$ cat config.mk
export PLATFORM = ihp-sg13g2
export DESIGN_NAME = qreg_shift
export DESIGN_NICKNAME = d
export VERILOG_FILES = /design/src/rtl/qreg_shift.sv
export SDC_FILE = /design/constraint.sdc
export NUM_CORES = 1
export LEC_CHECK = 0
export ABC_AREA = 0
export BUFFER_PORTS_ARGS = -buffer_cell sg13g2_buf_2
export CAP_MARGIN = 15
export CELL_PAD_IN_SITES_DETAIL_PLACEMENT = 1
export CELL_PAD_IN_SITES_GLOBAL_PLACEMENT = 2
export CORE_MARGIN = 20
export CORE_UTILIZATION = 25
export DETAILED_ROUTE_END_ITERATION = 16
export GPL_TIMING_DRIVEN = 0
export MAX_ROUTING_LAYER = Metal4
export PLACE_DENSITY_LB_ADDON = 0.1
export REMOVE_ABC_BUFFERS = 1
export SLEW_MARGIN = 25
export SYNTH_ARGS = -nofsm -noshare
export SYNTH_HDL_FRONTEND = slang
export SYNTH_SLANG_ARGS = --single-unit
$ cat constraint.sdc
create_clock -name clk -period 1.2 [get_ports clk]
set_clock_uncertainty 0.1 [all_clocks]
set_input_delay 0.06 -clock clk [delete_from_list [all_inputs] [get_ports clk]]
set_output_delay 0.06 -clock clk [all_outputs]
set_load 0.01 [all_outputs]
$ cat src/rtl/qreg_shift.sv
// qreg_shift: Q (multiplier/quotient) register for the shift-add datapath.
// Latency: parallel load visible 1 cycle after the load edge. Each enabled step shifts one bit in 1 cycle.
// Backpressure: step=0 in RUN stalls the sequence indefinitely. Load and start are honoured only in IDLE.
//
// Ports:
//   clk, reset (async, active-low)
//   load / load_data     parallel load, IDLE only
//   start                begin a WIDTH-step sequence, IDLE only
//   step / serial_in     shift enable and MSB fill bit (A register LSB), RUN only
//   data_out, q0         register contents and its LSB (add/skip decision)
//   count                steps remaining in the current sequence
//   busy, done           registered decodes of RUN and DONE
module qreg_shift #(
   parameter  int WIDTH = 8,
   localparam int CW    = $clog2(WIDTH + 1)
) (
   input  logic             clk,
   input  logic             reset,
   input  logic             load,
   input  logic [WIDTH-1:0] load_data,
   input  logic             start,
   input  logic             step,
   input  logic             serial_in,
   output logic [WIDTH-1:0] data_out,
   output logic             q0,
   output logic [CW-1:0]    count,
   output logic             busy,
   output logic             done
);

   typedef enum logic [1:0] {
      ST_IDLE = 2'd0,
      ST_RUN  = 2'd1,
      ST_DONE = 2'd2
   } state_t;

   state_t           state_q, state_d;
   logic [WIDTH-1:0] data_q, data_d;
   logic [CW-1:0]    count_q, count_d;
   logic             busy_q, busy_d;
   logic             done_q, done_d;

   always_comb begin
      state_d = state_q;
      data_d  = data_q;
      count_d = count_q;
      case (state_q)
         ST_IDLE: begin
            // Load has priority: a simultaneous start is dropped.
            if (load) begin
               data_d = load_data;
            end else if (start) begin
               state_d = ST_RUN;
               count_d = CW'(WIDTH);
            end
         end
         ST_RUN: begin
            if (step) begin
               data_d = {serial_in, data_q[WIDTH-1:1]};
               // Guarded so the counter can never wrap below zero.
               if (count_q != '0) begin
                  count_d = count_q - CW'(1);
               end
               if (count_q <= CW'(1)) begin
                  state_d = ST_DONE;
               end
            end
         end
         ST_DONE: begin
            state_d = ST_IDLE;
         end
         default: begin
            state_d = ST_IDLE;
         end
      endcase
      // Status flags are decoded from the next state so they are registered
      // and line up with the state they describe.
      busy_d = (state_d == ST_RUN);
      done_d = (state_d == ST_DONE);
   end

   always_ff @(posedge clk or negedge reset) begin
      if (!reset) begin
         state_q <= ST_IDLE;
         data_q  <= '0;
         count_q <= '0;
         busy_q  <= 1'b0;
         done_q  <= 1'b0;
      end else begin
         state_q <= state_d;
         data_q  <= data_d;
         count_q <= count_d;
         busy_q  <= busy_d;
         done_q  <= done_d;
      end
   end

   assign data_out = data_q;
   assign q0       = data_q[0];
   assign count    = count_q;
   assign busy     = busy_q;
   assign done     = done_q;

endmodule
# --- After elaboration in Yosys (flattened, before gate mapping) ---
# Index checks and enable logic that the tools add are counted.
word_totals:
  output_inout_bits: 15
  register_bits: 16
  elab_cells: 33
  input_bits: 14
classes:
  n_eq_ne: 8
  reduce_logical: 5
  order_cmp: 1
  muxes: 13
  n_addsub: 1
op_table:
  columns: ["operator", "n"]
  rows:
  - ["two-way mux 4 bit", 4]
  - ["two-way mux 8 bit", 2]
  - ["one-hot mux 8 bit (2 select lines)", 1]
  - ["!= test 2 bit, second input constant", 5]
  - ["two-way mux 2 bit", 4]
  - ["one-hot mux 4 bit (2 select lines)", 1]
  - ["AND reduction 5 bit", 1]
  - ["equality test 2 x 1 -> 1 bit, second input constant", 2]
  - ["less-or-equal comparator 4 x 1 -> 1 bit, second input constant", 1]
  - ["one-hot mux 2 bit (2 select lines)", 1]
  - ["nonzero test 4 bit", 1]
  - ["subtractor 4 x 1 -> 4 bit, second input constant", 1]
  - ["AND reduction 3 bit", 1]
  - ["equality test 2 bit, second input constant", 1]
  - ["zero test 2 bit", 1]
  - ["nonzero test 2 bit", 1]

# --- Longest topological paths before layout ---
# Gate-level depths: netlist of the first run.
logic_depth:
  ltp_word: 5
  mapped_depth: 4
  mapped_depth_nobuf: 4

# --- Worst setup path before layout of the first run ---
# Ideal clock, no wire load.
synth_timing:
  kind: "register to register"
  from: "reg state_q[1]"
  to: "reg data_q[1] (netlist: data_out[1])"
  synth_period_minus_slack_ns: 0.953
  arrival_ns: 0.731
  path_stages_with_launch: 5
  n_path_buf: 1
  path_slack_ns: 0.247
  required_time_ns: 0.978
  setup_ns: 0.122
  path_cell_list: "dfrbpq_1 > nand2b_2 > buf_4 > mux2_1 > mux2_1"
synth_between:
  elab_chain_cells: 3
  word_cells_on_any_way: 7
  cone_classes: "eq/ne: 3; mux: 1; reduce/logical: 3"
synth_lines:
  columns: ["item", "line", "source"]
  rows:
  - ["from (decl)", "37", "state_t state_q, state_d;"]
  - ["from (signal assigned)", "90", "state_q <= state_d;"]
  - ["equality test 2 x 1 -> 1 bit / zero test 2 bit (equally long branches)", "47", "case (state_q)"]
  - ["!= test 2 bit (no line) / nonzero test 2 bit (equally long branches)", null, null]
  - ["AND reduction 3 bit (no line)", null, null]
  - ["to (signal assigned)", "91", "data_q <= data_d;"]
  - ["to (decl)", "38", "logic [WIDTH-1:0] data_q, data_d;"]
# Parallel ways exist; a longest one is shown, timed or not.
# A chain may end at the register's enable or synchronous reset.

# --- Worst setup path after layout of the first run ---
# Same ends and word-level chain as after synthesis.

==> metrics.md, run 1 <==
| Metric | Value |
|---|---|
| Routed WL | 2850 µm |
| H-tree depth | 1 |
| Ports | 29 |
| Post-Syn Area | 0.00130 mm² |
| Tapcell count | 0 |
| Setup crit start kind | flip-flop |
| Hold Path Class | in2reg |
| Clock latency on the worst-skew pair | 0.17 ns |
| Share of cells above drive strength 1 | 34.7% |
| Ys flop type | dfrbpq_1 |
| Num CTS Buffers | 3 |
| Clock-pin slew on the worst setup and hold paths | 0.05 ns |
| Period utilization | 89.9% |
| Number of diodes | 0 |
| Metal2 GRT Util | 7.46% |
| CTS tree | done |
| Setup TNS | 0 ns |
| Final hold slack | 0.0130 ns |
| Largest net degree at the start of global routing | 9 |
| Arrival @ worst endpoint | 1.04 ns |
| Worst Path Class, Setup | reg2reg |
| Final worst slack | 0.121 ns |
| Seq cells post-synth | 14 |
| Peak VDD IR | 4.58 mV |
| Leak Pwr | 203 nW |
| Final min period | 1.08 ns |
| GR Metal3 Demand/Resource | 5.94% |
| DIE AREA | 0.0126 mm² |
| Cells after Synth | 63 |
| Antenna violations before repair | 0 |
| Final GP Congestion | 0.622 |
| Fin. Hold Viols | 0 |
| Worst-Margin Slew | 0.249 ns |
| Yosys Warn Count | 1 |
| Cell variety after synth | 18 |
| GR Metal4 Demand/Resource | 0% |
| Antenna-violating nets left | 0 |
| Status | complete, no violations |
| Final net count | 114 |
| Clock Sinks | 14 |
| First-pass GRT wire length | 4300 µm |
| Vias in the first global route | 640 |
| Drt pass-1 iters | 4 |
| Max Root-Sink Buffers | 2 |
| Core ar. | 0.00487 mm² |
| Via Count | 548 |
| Final setup viols | 0 |
| Area grow syn2layout | 24.1% |
| Pwr/cell area | 1260 mW/mm² |
| Clk root buf | buf_4 |
| Pins Over Slew Limit | 0 |
| Width of the die | 112 µm |
| CP Max Fanout | 8 |
| Sequential fraction of the synthesis area | 52.7% |
| Max-cap viol count | 0 |
| RSZ-0062 raised after global routing | no |
| Post-route cell area | 0.00161 mm² |
| WL/cell | 29.1 µm |
| DP Worst Slack | 0.0199 ns |
| Max Clock Freq | 927 MHz |
| Buffers on Ports | 28 |
| Most frequent cells in the layout | 29 x buf_2, 16 x mux2_1, 14 x dfrbpq_1 |
| Syn avg cell area | 20.6 µm² |
| Cell Rows | 18 |
| Starting Density | 26.7% |
| Gr ovfl total | 0 |
| Remaining DRCs | 0 |
| Die Height | 112 µm |
| WP data required | 1.16 ns |
| CP Capture Type | flip-flop |
| Most common cell after layout, fill and taps aside | buf_2 |
| Starting DRT DRC Count | 14 |
| Vias per inst | 5.59 |
| GRT busiest layer | Metal2 |
| Slew margin rel. | 90.1% |
| Total Routing Usage GR | 4.62% |
| Max-fanout violation count | 0 |
| Dpl cell area | 0.00154 mm² |
-- cell type report --
| class | count | area [µm²] |
|---|---|---|
| Clock buffer | 3 | 43.5 |
| Fill cell | 354 | 3250 |
| Inverter | 1 | 5.44 |
| Multi-Input combinational cell | 45 | 573 |
| Sequential cell | 14 | 686 |
| Timing Repair Buffer | 35 | 307 |
-- sequential cells by signal, summed over array words and instances, names as in the netlist --
signal / cells
data_out: 8
count: 4
state_q: 2
-- where the power goes --
group / internal [W] / total (W) / switching, W
Combinational: 0.000452 / 0.000763 / 0.000312
Clock: 0.0000923 / 0.000185 / 0.0000930
Sequential: 0.000943 / 0.00108 / 0.000138
Total: 0.00149 / 0.00203 / 0.000542
-- Yosys cell counts (2+ instances only) --
| cell | instances | area, µm² |
|---|---|---|
| dfrbpq_1 | 14 | 686 |
| or2_1 | 2 | 18.1 |
| buf_4 | 2 | 29.0 |
| mux2_1 | 16 | 290 |
| nor3_1 | 4 | 36.3 |
| nand2b_1 | 2 | 18.1 |
| a21o_1 | 4 | 50.8 |
| nand2_1 | 4 | 29.0 |
| o21ai_1 | 4 | 36.3 |
| nand3b_1 | 2 | 25.4 |
| nor2_1 | 2 | 14.5 |
-- through the flow --
stage / util (%) / cells / power, W
after floorplan: - / 60 / 0.00154
after global placement: 31.2 / 88 / 0.00184
after detailed placement: 31.7 / 91 / 0.00186
after CTS: 32.6 / 94 / 0.00205
after global routing: 33.2 / 98 / 0.00216
final: 33.2 / 98 / 0.00203
-- layer usage --
layer / share of wire [%] / routed length [µm] / vias up
Metal4: 0 / 0 / 0
Metal5: 0 / 0 / -
Metal3: 50 / 1410 / 0
Metal1: - / - / 305
Metal2: 50 / 1440 / 243
-- worst max-delay path: stages (launching register included) --
cell and delay (ns):
dfrbpq_1 0.26, nand2b_2 0.14, buf_2 0.16, mux2_1 0.19, mux2_1 0.11
-- what timing repair did --
| item | in CTS | in global routing |
|---|---|---|
| hold buffers | 0 | 0 |
| endpoints found under the setup margin | 0 | 8 |
| gates resized for setup | 0 | 1 |
| setup buffers | 0 | 4 |
-- logic make-up (layout without fill, tap and decap cells) --
family / count (synthesis) / after routing / share of synthesized area, %
simple gates: 19 / 19 / 13.5
mux: 16 / 16 / 22.3
flops: 14 / 14 / 52.7
compound gates: 10 / 10 / 8.23
buf+inv: 4 / 39 / 3.21
-- worst paths after layout --
| kind | startpoint | to | slack [ns] | cells after the start |
|---|---|---|---|---|
| max reg2reg | state_q[1]$_DFF_PN0_ | data_out[1]$_DFFE_PN0P_ | 0.12 | 4 |
| min in group asynchronous | reset | state_q[1]$_DFF_PN0_ | 0.16 | 2 |
| min reg2reg | data_out[3]$_DFFE_PN0P_ | data_out[3]$_DFFE_PN0P_ | 0.23 | 1 |
| max | state_q[1]$_DFF_PN0_ | data_out[1]$_DFFE_PN0P_ | 0.12 | 4 |
| min | start | state_q[0]$_DFF_PN0_ | 0.01 | 3 |
| max in group asynchronous | reset | data_out[0]$_DFFE_PN0P_ | 0.77 | 2 |
No activity file was read; power rests on OpenSTA's default activity.
==> run 2, diff against run 1 <==
Settings changed: ABC_AREA 0 to 1.
==> run 2 against run 1 <==
Clock-buffer cell count is the same. Largest power group unchanged. Power up 4.4%. Highest routed layer unchanged. Critical endpoint is now data_out[2]$_DFFE_PN0P_. Sequential share of layout area down 3.6 points. Via count up 30%.
==> metrics.md, run 2 <==
| Metric | Value |
|---|---|
| Hpwl dp | 2670 µm |
| Cell variety after synth | 15 (was 18) |
| Cells after Synth | 106 (was 63) |
| Sequential share of power | 48.7% (was 53.3%) |
| Final min period | 1.07 ns (was 1.08 ns) |
| Leak Pwr | 223 nW (was 203 nW) |
| Antenna violations before repair | 0 (unchanged) |
| Seq cells post-synth | 14 (unchanged) |
| Hold Path Class | in2reg (unchanged) |
| Largest register FFs | 8 (unchanged) |
| Largest net degree at the start of global routing | 9 (unchanged) |
| Top-count cell post-synth | nand2_1 (was mux2_1) |
| CP Max Fanout | 8 (unchanged) |
| Most frequent cells in the layout | 36 x nand2_1, 29 x buf_2, 16 x o21ai_1 (was 29 x buf_2, 16 x mux2_1, 14 x dfrbpq_1) |
| Drt pass-1 iters | 3 (was 4) |
| Slew margin rel. | 90.8% (was 90.1%) |
| Period utilization | 89.5% (was 89.9%) |
| Clk root buf | buf_4 (unchanged) |
| Most common cell after layout, fill and taps aside | nand2_1 (was buf_2) |
| Hold path depth | 5 (was 3) |
| Routed WL | 3220 µm (was 2850 µm) |
| Clock-pin slew on the worst setup and hold paths | 0.05 ns (about the same) |
| Max-cap viol count | 0 (unchanged) |
| Via Count | 711 (was 548) |
| Post-CTS Setup Bufs | 0 (unchanged) |
| Share of cells above drive strength 1 | 28.4% (was 34.7%) |
| Yosys Warn Count | 1 (unchanged) |
| Max Root-Sink Buffers | 2 (unchanged) |
| Peak VDD IR | 9.53 mV (was 4.58 mV) |
| Starting DRT DRC Count | 23 (was 14) |
| Synth top area share | 47.3% (was 52.7%) |
| Vias in the first global route | 806 (was 640) |
| Antenna-violating nets left | 0 (unchanged) |
| Overall Power | 0.00212 W (was 0.00203 W) |
| Remaining DRCs | 0 (unchanged) |
| Syn avg cell area | 13.7 µm² (was 20.6 µm²) |
| Power Internal | 0.00138 W (was 0.00149 W) |
| DIE AREA | 0.0135 mm² (was 0.0126 mm²) |
| Setup crit start kind | input port (was flip-flop) |
| Final net count | 157 (was 114) |
| Core ar. | 0.00545 mm² (was 0.00487 mm²) |
| First-pass GRT wire length | 5230 µm (was 4300 µm) |
| Status | complete, no violations (unchanged) |
| Pwr/cell area | 1200 mW/mm² (was 1260 mW/mm²) |
| Die Height | 116 µm (was 112 µm) |
| Worst Path Class, Setup | in2reg (was reg2reg) |
| Clock latency on the worst-skew pair | 0.18 ns (was 0.17 ns) |
| Clock group share of total power | 9.4% (was 9.1%) |
| Final setup viols | 0 (unchanged) |
| Number of diodes | 0 (unchanged) |
| Total Routing Usage GR | 4.85% (was 4.62%) |
| CP Capture Type | flip-flop (unchanged) |
| Worst-Margin Slew | 0.232 ns (was 0.249 ns) |
| WP data required | 1.15 ns (was 1.16 ns) |
| Ys flop type | dfrbpq_1 (unchanged) |
| Fin. Hold Viols | 0 (unchanged) |
| Final GP Congestion | 0.608 (was 0.622) |
| Arrival @ worst endpoint | 1.03 ns (was 1.04 ns) |
| Setup TNS | 0 ns (unchanged) |
| Tapcell count | 0 (unchanged) |
| Max Clock Freq | 931 MHz (was 927 MHz) |
| Width of the die | 116 µm (was 112 µm) |
| Top cells by count, synth | 36 x nand2_1, 16 x o21ai_1, 14 x dfrbpq_1 (was 16 x mux2_1, 14 x dfrbpq_1) |
| Sw Ratio | 34.9% (was 26.7%) |
| Vias per inst | 5.04 (was 5.59) |
| Sequential fraction of the synthesis area | 47.3% (was 52.7%) |
| RSZ-0062 raised after global routing | no (unchanged) |
| Pins Over Slew Limit | 0 (unchanged) |
| Ports | 29 (unchanged) |
| Path depth of the worst reg2reg path | 5 (was 4) |
| Max-fanout violation count | 0 (unchanged) |
| Post-Syn Area | 0.00145 mm² (was 0.00130 mm²) |
| Synth top area cells | dfrbpq_1 47%, nand2_1 18%, o21ai_1 10% (was dfrbpq_1 53%, mux2_1 22%, a21o_1 3.9%) |
| P_sw | 0.000739 W (was 0.000542 W) |
| Clock Sinks | 14 (unchanged) |
| Comb pwr share | 41.9% (was 37.6%) |
| Area grow syn2layout | 21.5% (was 24.1%) |
| Starting Density | 26.6% (was 26.7%) |
| WL/cell | 22.8 µm (was 29.1 µm) |
| Buffers on Ports | 28 (unchanged) |
| Post-synth top area cell | dfrbpq_1 (unchanged) |
| Cell Rows | 19 (was 18) |
| CTS tree | done (unchanged) |
| Num CTS Buffers | 3 (unchanged) |
| H-tree depth | 1 (unchanged) |
| Gr ovfl total | 0 (unchanged) |
-- run 2: cell count changes in the layout (fill, tap and decap cells not counted), moves of 3 or more --
| cell | before | now |
|---|---|---|
| o21ai_1 | 4 | 16 |
| nand2_2 | 0 | 3 |
| inv_1 | 1 | 13 |
| mux2_1 | 16 | 0 |
| nor3_1 | 4 | 0 |
| a21o_1 | 4 | 0 |
| nand2_1 | 4 | 36 |
| nor2_1 | 2 | 8 |
-- run 2: worst paths after layout --
| path | from | slack (ns) | end |
|---|---|---|---|
| max reg2reg | state_q[0]$_DFF_PN0_ | 0.15 | data_out[2]$_DFFE_PN0P_ |
| max in group asynchronous | reset | 0.51 | data_out[0]$_DFFE_PN0P_ |
| min in group asynchronous | reset | 0.19 | state_q[1]$_DFF_PN0_ |
| min | load_data[7] | 0.02 | data_out[7]$_DFFE_PN0P_ |
| min reg2reg | data_out[0]$_DFFE_PN0P_ | 0.21 | data_out[0]$_DFFE_PN0P_ |
| max | step | 0.13 | data_out[2]$_DFFE_PN0P_ |
-- run 2: logic make-up after synthesis --
logic type	after synthesis	share of synthesized area (%)
AO/OA/AOI/OAI	20	12.9
flip-flops	14	47.3
AND/OR/NAND/NOR	52	27.7
XOR/XNOR	2	2.00
buffers and inverters	18	10.1
-- run 2: area by class of cell --
class	count	area, µm²
multi-input combinational	74	619
clock buffer	3	43.5
fill	431	3680
inverter	15	92.5
timing repair buffer	35	323
sequential	14	686
-- run 2: repair_timing --
item	in CTS	in global routing
cloned	0	0
endpoints found under the setup margin	6	8
hold buffers	1	0
endpoints found under the hold margin	1	0
gates resized for setup	2	1
-- run 2: per-stage QoR --
stage | hold slack (ns) | cells | worst slack [ns] | util, % | cell area, µm²
final | 0.0242 | 141 | 0.126 | 32.4 | 1760
after global placement | 0.175 | 131 | 0.120 | 30.3 | 1650
after detailed placement | 0.170 | 139 | 0.00725 | 31.4 | 1710
after global routing | 0.0440 | 141 | 0.0340 | 32.4 | 1760
after floorplan | 0.0570 | 103 | 0.284 | - | 1400
after CTS | 0.0236 | 143 | 0.0381 | 32.5 | 1770
-- run 2: per-layer routing --
layer / routed length, µm / GRT usage, %
Metal4: 0 / 0
Metal3: 1460 / 5.63
Metal5: 0 / -
Metal2: 1760 / 8.65
-- run 2: power groups by stage --
stage | Clock, W | Sequential, W | Combinational, W
after floorplan | 0 | 0.00107 | 0.000494
after detailed placement | 0 | 0.00105 | 0.000910
after global routing | 0.000219 | 0.00106 | 0.00103
after CTS | 0.000210 | 0.00104 | 0.000922
after global placement | 0 | 0.00104 | 0.000844
final | 0.000198 | 0.00103 | 0.000888
-- run 2: worst max-delay path, stage by stage --
cell and delay, ns:
dlygate4sd3_1 0.34, buf_2 0.09, inv_4 0.03, nand2_2 0.03
nand2_2 0.06, a21oi_2 0.15, buf_4 0.17, nand2_1 0.06
o21ai_1 0.04
==> run 3, diff against run 2 <==
Settings changed: CORE_ASPECT_RATIO set to 0.9, CORE_UTILIZATION 25 to 30.
Clock period 1.2 ns to 1.1 ns, I/O delays scaled along.
==> run 3 against run 2 <==
Register-to-register slack got worse by 0.04 ns. Non-clock buffer count unchanged. Wire length down 7.2%. Die area is 11% lower. First-iteration DRC count shrank 52%. Power rose by 7.6%. Utilization rose by 7.5 points. Cell area is 0.21% lower. Sequential cell count unchanged. Hold slack improved by 0.0016 ns.
==> metrics.md, run 3 (same netlist as run 2, synthesis figures left out) <==
| Metric | Value |
|---|---|
| Worst r2r src | state_q[1]$_DFF_PN0_ (was state_q[0]$_DFF_PN0_) |
| Path depth of the worst reg2reg path | 6 (was 5) |
| WL/cell | 21.2 µm (was 22.8 µm) |
| R2R setup slack | 0.11 ns (was 0.15 ns) |
| Slew margin rel. | 91.2% (was 90.8%) |
| Clock-pin slew on the worst setup and hold paths | 0.05 ns (about the same) |
| Ports | 29 (unchanged) |
| Max-cap viol count | 0 (unchanged) |
| Via Count | 707 (was 711) |
| Remaining DRCs | 0 (unchanged) |
| Vias per inst | 5.01 (was 5.04) |
| Share of cells above drive strength 1 | 29.1% (was 28.4%) |
| Slowest stage cell, crit path | dlygate4sd3_1 (unchanged) |
| Clock Sinks | 14 (unchanged) |
| Arrival @ worst endpoint | 0.97 ns (was 1.03 ns) |
| Largest net degree at the start of global routing | 9 (unchanged) |
| CP Max Fanout | 8 (unchanged) |
| CP peak stage delay | 0.34 ns (about the same) |
| Post-CTS Setup Bufs | 0 (unchanged) |
| Cell repeated most along the worst path | nand2_2 (unchanged) |
| DP Worst Slack | 0.0590 ns (was 0.00725 ns) |
| Cell Rows | 16 (was 19) |
| DIE AREA | 0.0120 mm² (was 0.0135 mm²) |
| Clk root buf | buf_4 (unchanged) |
| Fin. Hold Viols | 0 (unchanged) |
| Starting DRT DRC Count | 11 (was 23) |
| Setup crit start kind | input port (unchanged) |
| RR Endpoint | count[0]$_DFFE_PN0P_ (was data_out[2]$_DFFE_PN0P_) |
| Final setup viols | 0 (unchanged) |
| Leak Pwr | 159 nW (was 223 nW) |
| CP Capture Type | flip-flop (unchanged) |
| Final worst slack | 0.0708 ns (was 0.126 ns) |
| CTS tree | done (unchanged) |
| Crit-path cells | dlygate4sd3_1 > buf_2 > inv_4 > nand2_2 > nand2_2 > a21oi_2 > buf_1 > nand2_1 > o21ai_1 (was dlygate4sd3_1 > buf_2 > inv_4 > nand2_2 > nand2_2 > a21oi_2 > buf_4 > nand2_1 > o21ai_1) |
| Max Root-Sink Buffers | 2 (unchanged) |
| Delay-heaviest family, CP | buffers and inverters (unchanged) |
| Final net count | 157 (unchanged) |
| Buffers on Ports | 28 (unchanged) |
| Starting Density | 32.9% (was 26.6%) |
| Antenna-violating nets left | 0 (unchanged) |
| Antenna violations before repair | 0 (unchanged) |
| Num CTS Buffers | 3 (unchanged) |
| Setup TNS | 0 ns (unchanged) |
| Worst Path Class, Setup | in2reg (unchanged) |
| H-tree depth | 1 (unchanged) |
| Drt pass-1 iters | 4 (was 3) |
| Number of diodes | 0 (unchanged) |
| Core ar. | 0.00441 mm² (was 0.00545 mm²) |
| Final GP Congestion | 0.594 (was 0.608) |
| Status | complete, no violations (unchanged) |
| Area grow syn2layout | 21.3% (was 21.5%) |
| First-pass GRT wire length | 4810 µm (was 5230 µm) |
| Hold Path Class | in2reg (unchanged) |
| Most common cell after layout, fill and taps aside | nand2_1 (unchanged) |
| Clock latency on the worst-skew pair | 0.17 ns (was 0.18 ns) |
| Period utilization | 93.6% |
| Pwr/cell area | 1300 mW/mm² (was 1200 mW/mm²) |
| Largest register FFs | 8 (unchanged) |
| WP data required | 1.04 ns (was 1.15 ns) |
| Vias in the first global route | 790 (was 806) |
| Hold Path End | data_out[3]$_DFFE_PN0P_ (was data_out[7]$_DFFE_PN0P_) |
| Tapcell count | 0 (unchanged) |
| Worst-Margin Slew | 0.219 ns (was 0.232 ns) |
| Hpwl dp | 2560 µm (was 2670 µm) |
| Pins Over Slew Limit | 0 (unchanged) |
| RSZ-0062 raised after global routing | no (unchanged) |
| Gr ovfl total | 0 (unchanged) |
| Final hold slack | 0.0258 ns (was 0.0242 ns) |
| Die Height | 106 µm (was 116 µm) |
| Hold path depth | 5 (unchanged) |
| Routed WL | 2990 µm (was 3220 µm) |
| Max Clock Freq | 972 MHz |
| Width of the die | 113 µm (was 116 µm) |
| Max-fanout violation count | 0 (unchanged) |
| Worst hold start | load_data[3] (was load_data[7]) |
| Total Routing Usage GR | 5.03% (was 4.85%) |
| Filler instances | 346 (was 431) |
| Most frequent cells in the layout | 36 x nand2_1, 30 x buf_2, 16 x o21ai_1 (was 36 x nand2_1, 29 x buf_2, 16 x o21ai_1) |
| Final min period | 1.03 ns |
| Buf/Inv on CP | 4 (unchanged) |
| Peak VDD IR | 6.73 mV (was 9.53 mV) |
## run 3: worst max-delay path by stage
stage,startpoint,end,cells past startpoint
after floorplan,state_q[0]$_DFF_PN0_,count[3]$_DFFE_PN0P_,5
after global placement,state_q[0]$_DFF_PN0_,count[3]$_DFFE_PN0P_,5
after detailed placement,state_q[1]$_DFF_PN0_,count[0]$_DFFE_PN0P_,6
after CTS,state_q[1]$_DFF_PN0_,count[0]$_DFFE_PN0P_,6
after global routing,state_q[1]$_DFF_PN0_,count[3]$_DFFE_PN0P_,7
final,step,data_out[1]$_DFFE_PN0P_,9
## run 3: repair_timing
item | 4_1_cts | 5_1_grt
setup endpoints to repair | 0 | 11
resized for setup | 0 | 3
hold buffers | 1 | 0
endpoints found under the hold margin | 1 | 0
## run 3: worst register-to-register path, delay by kind of cell, from the launching register on
family          cells  stage delay, ns
flops               1            0.24
compound gates      1            0.11
buf+inv             2            0.19
simple gates        3            0.24
## run 3: layout make-up
type / instances / area [µm²] / area share [%]
clock buffer: 3 / 43.5 / 2.47
inverter: 15 / 92.5 / 5.26
multi-input combinational: 74 / 619 / 35.2
sequential: 14 / 688 / 39.1
timing repair buffer: 35 / 318 / 18.0
## run 3: metal layers
layer | vias to the layer above | global-route usage (%) | routed length (µm)
Metal1 | 408 | - | -
Metal2 | 299 | 8.96 | 1700
Metal3 | 0 | 5.86 | 1290
Metal4 | 0 | 0 | 0
Metal5 | - | - | 0
## run 3: report_power, final
group	internal, W	switching [W]	total [W]
clock	0.000101	0.0000956	0.000196
sequential	0.00102	0.000116	0.00113
combinational	0.000386	0.000566	0.000952
total	0.00150	0.000778	0.00228
## run 3: metrics by stage
stage	power, W	cells	utilization, %	cell area (µm²)
finish	0.00228	141	39.9	1760
global route	0.00248	141	39.9	1760
CTS	0.00230	141	39.8	1750
detailed placement	0.00210	137	38.4	1690
global placement	0.00205	131	37.4	1650
floorplan	0.00170	103	-	1400
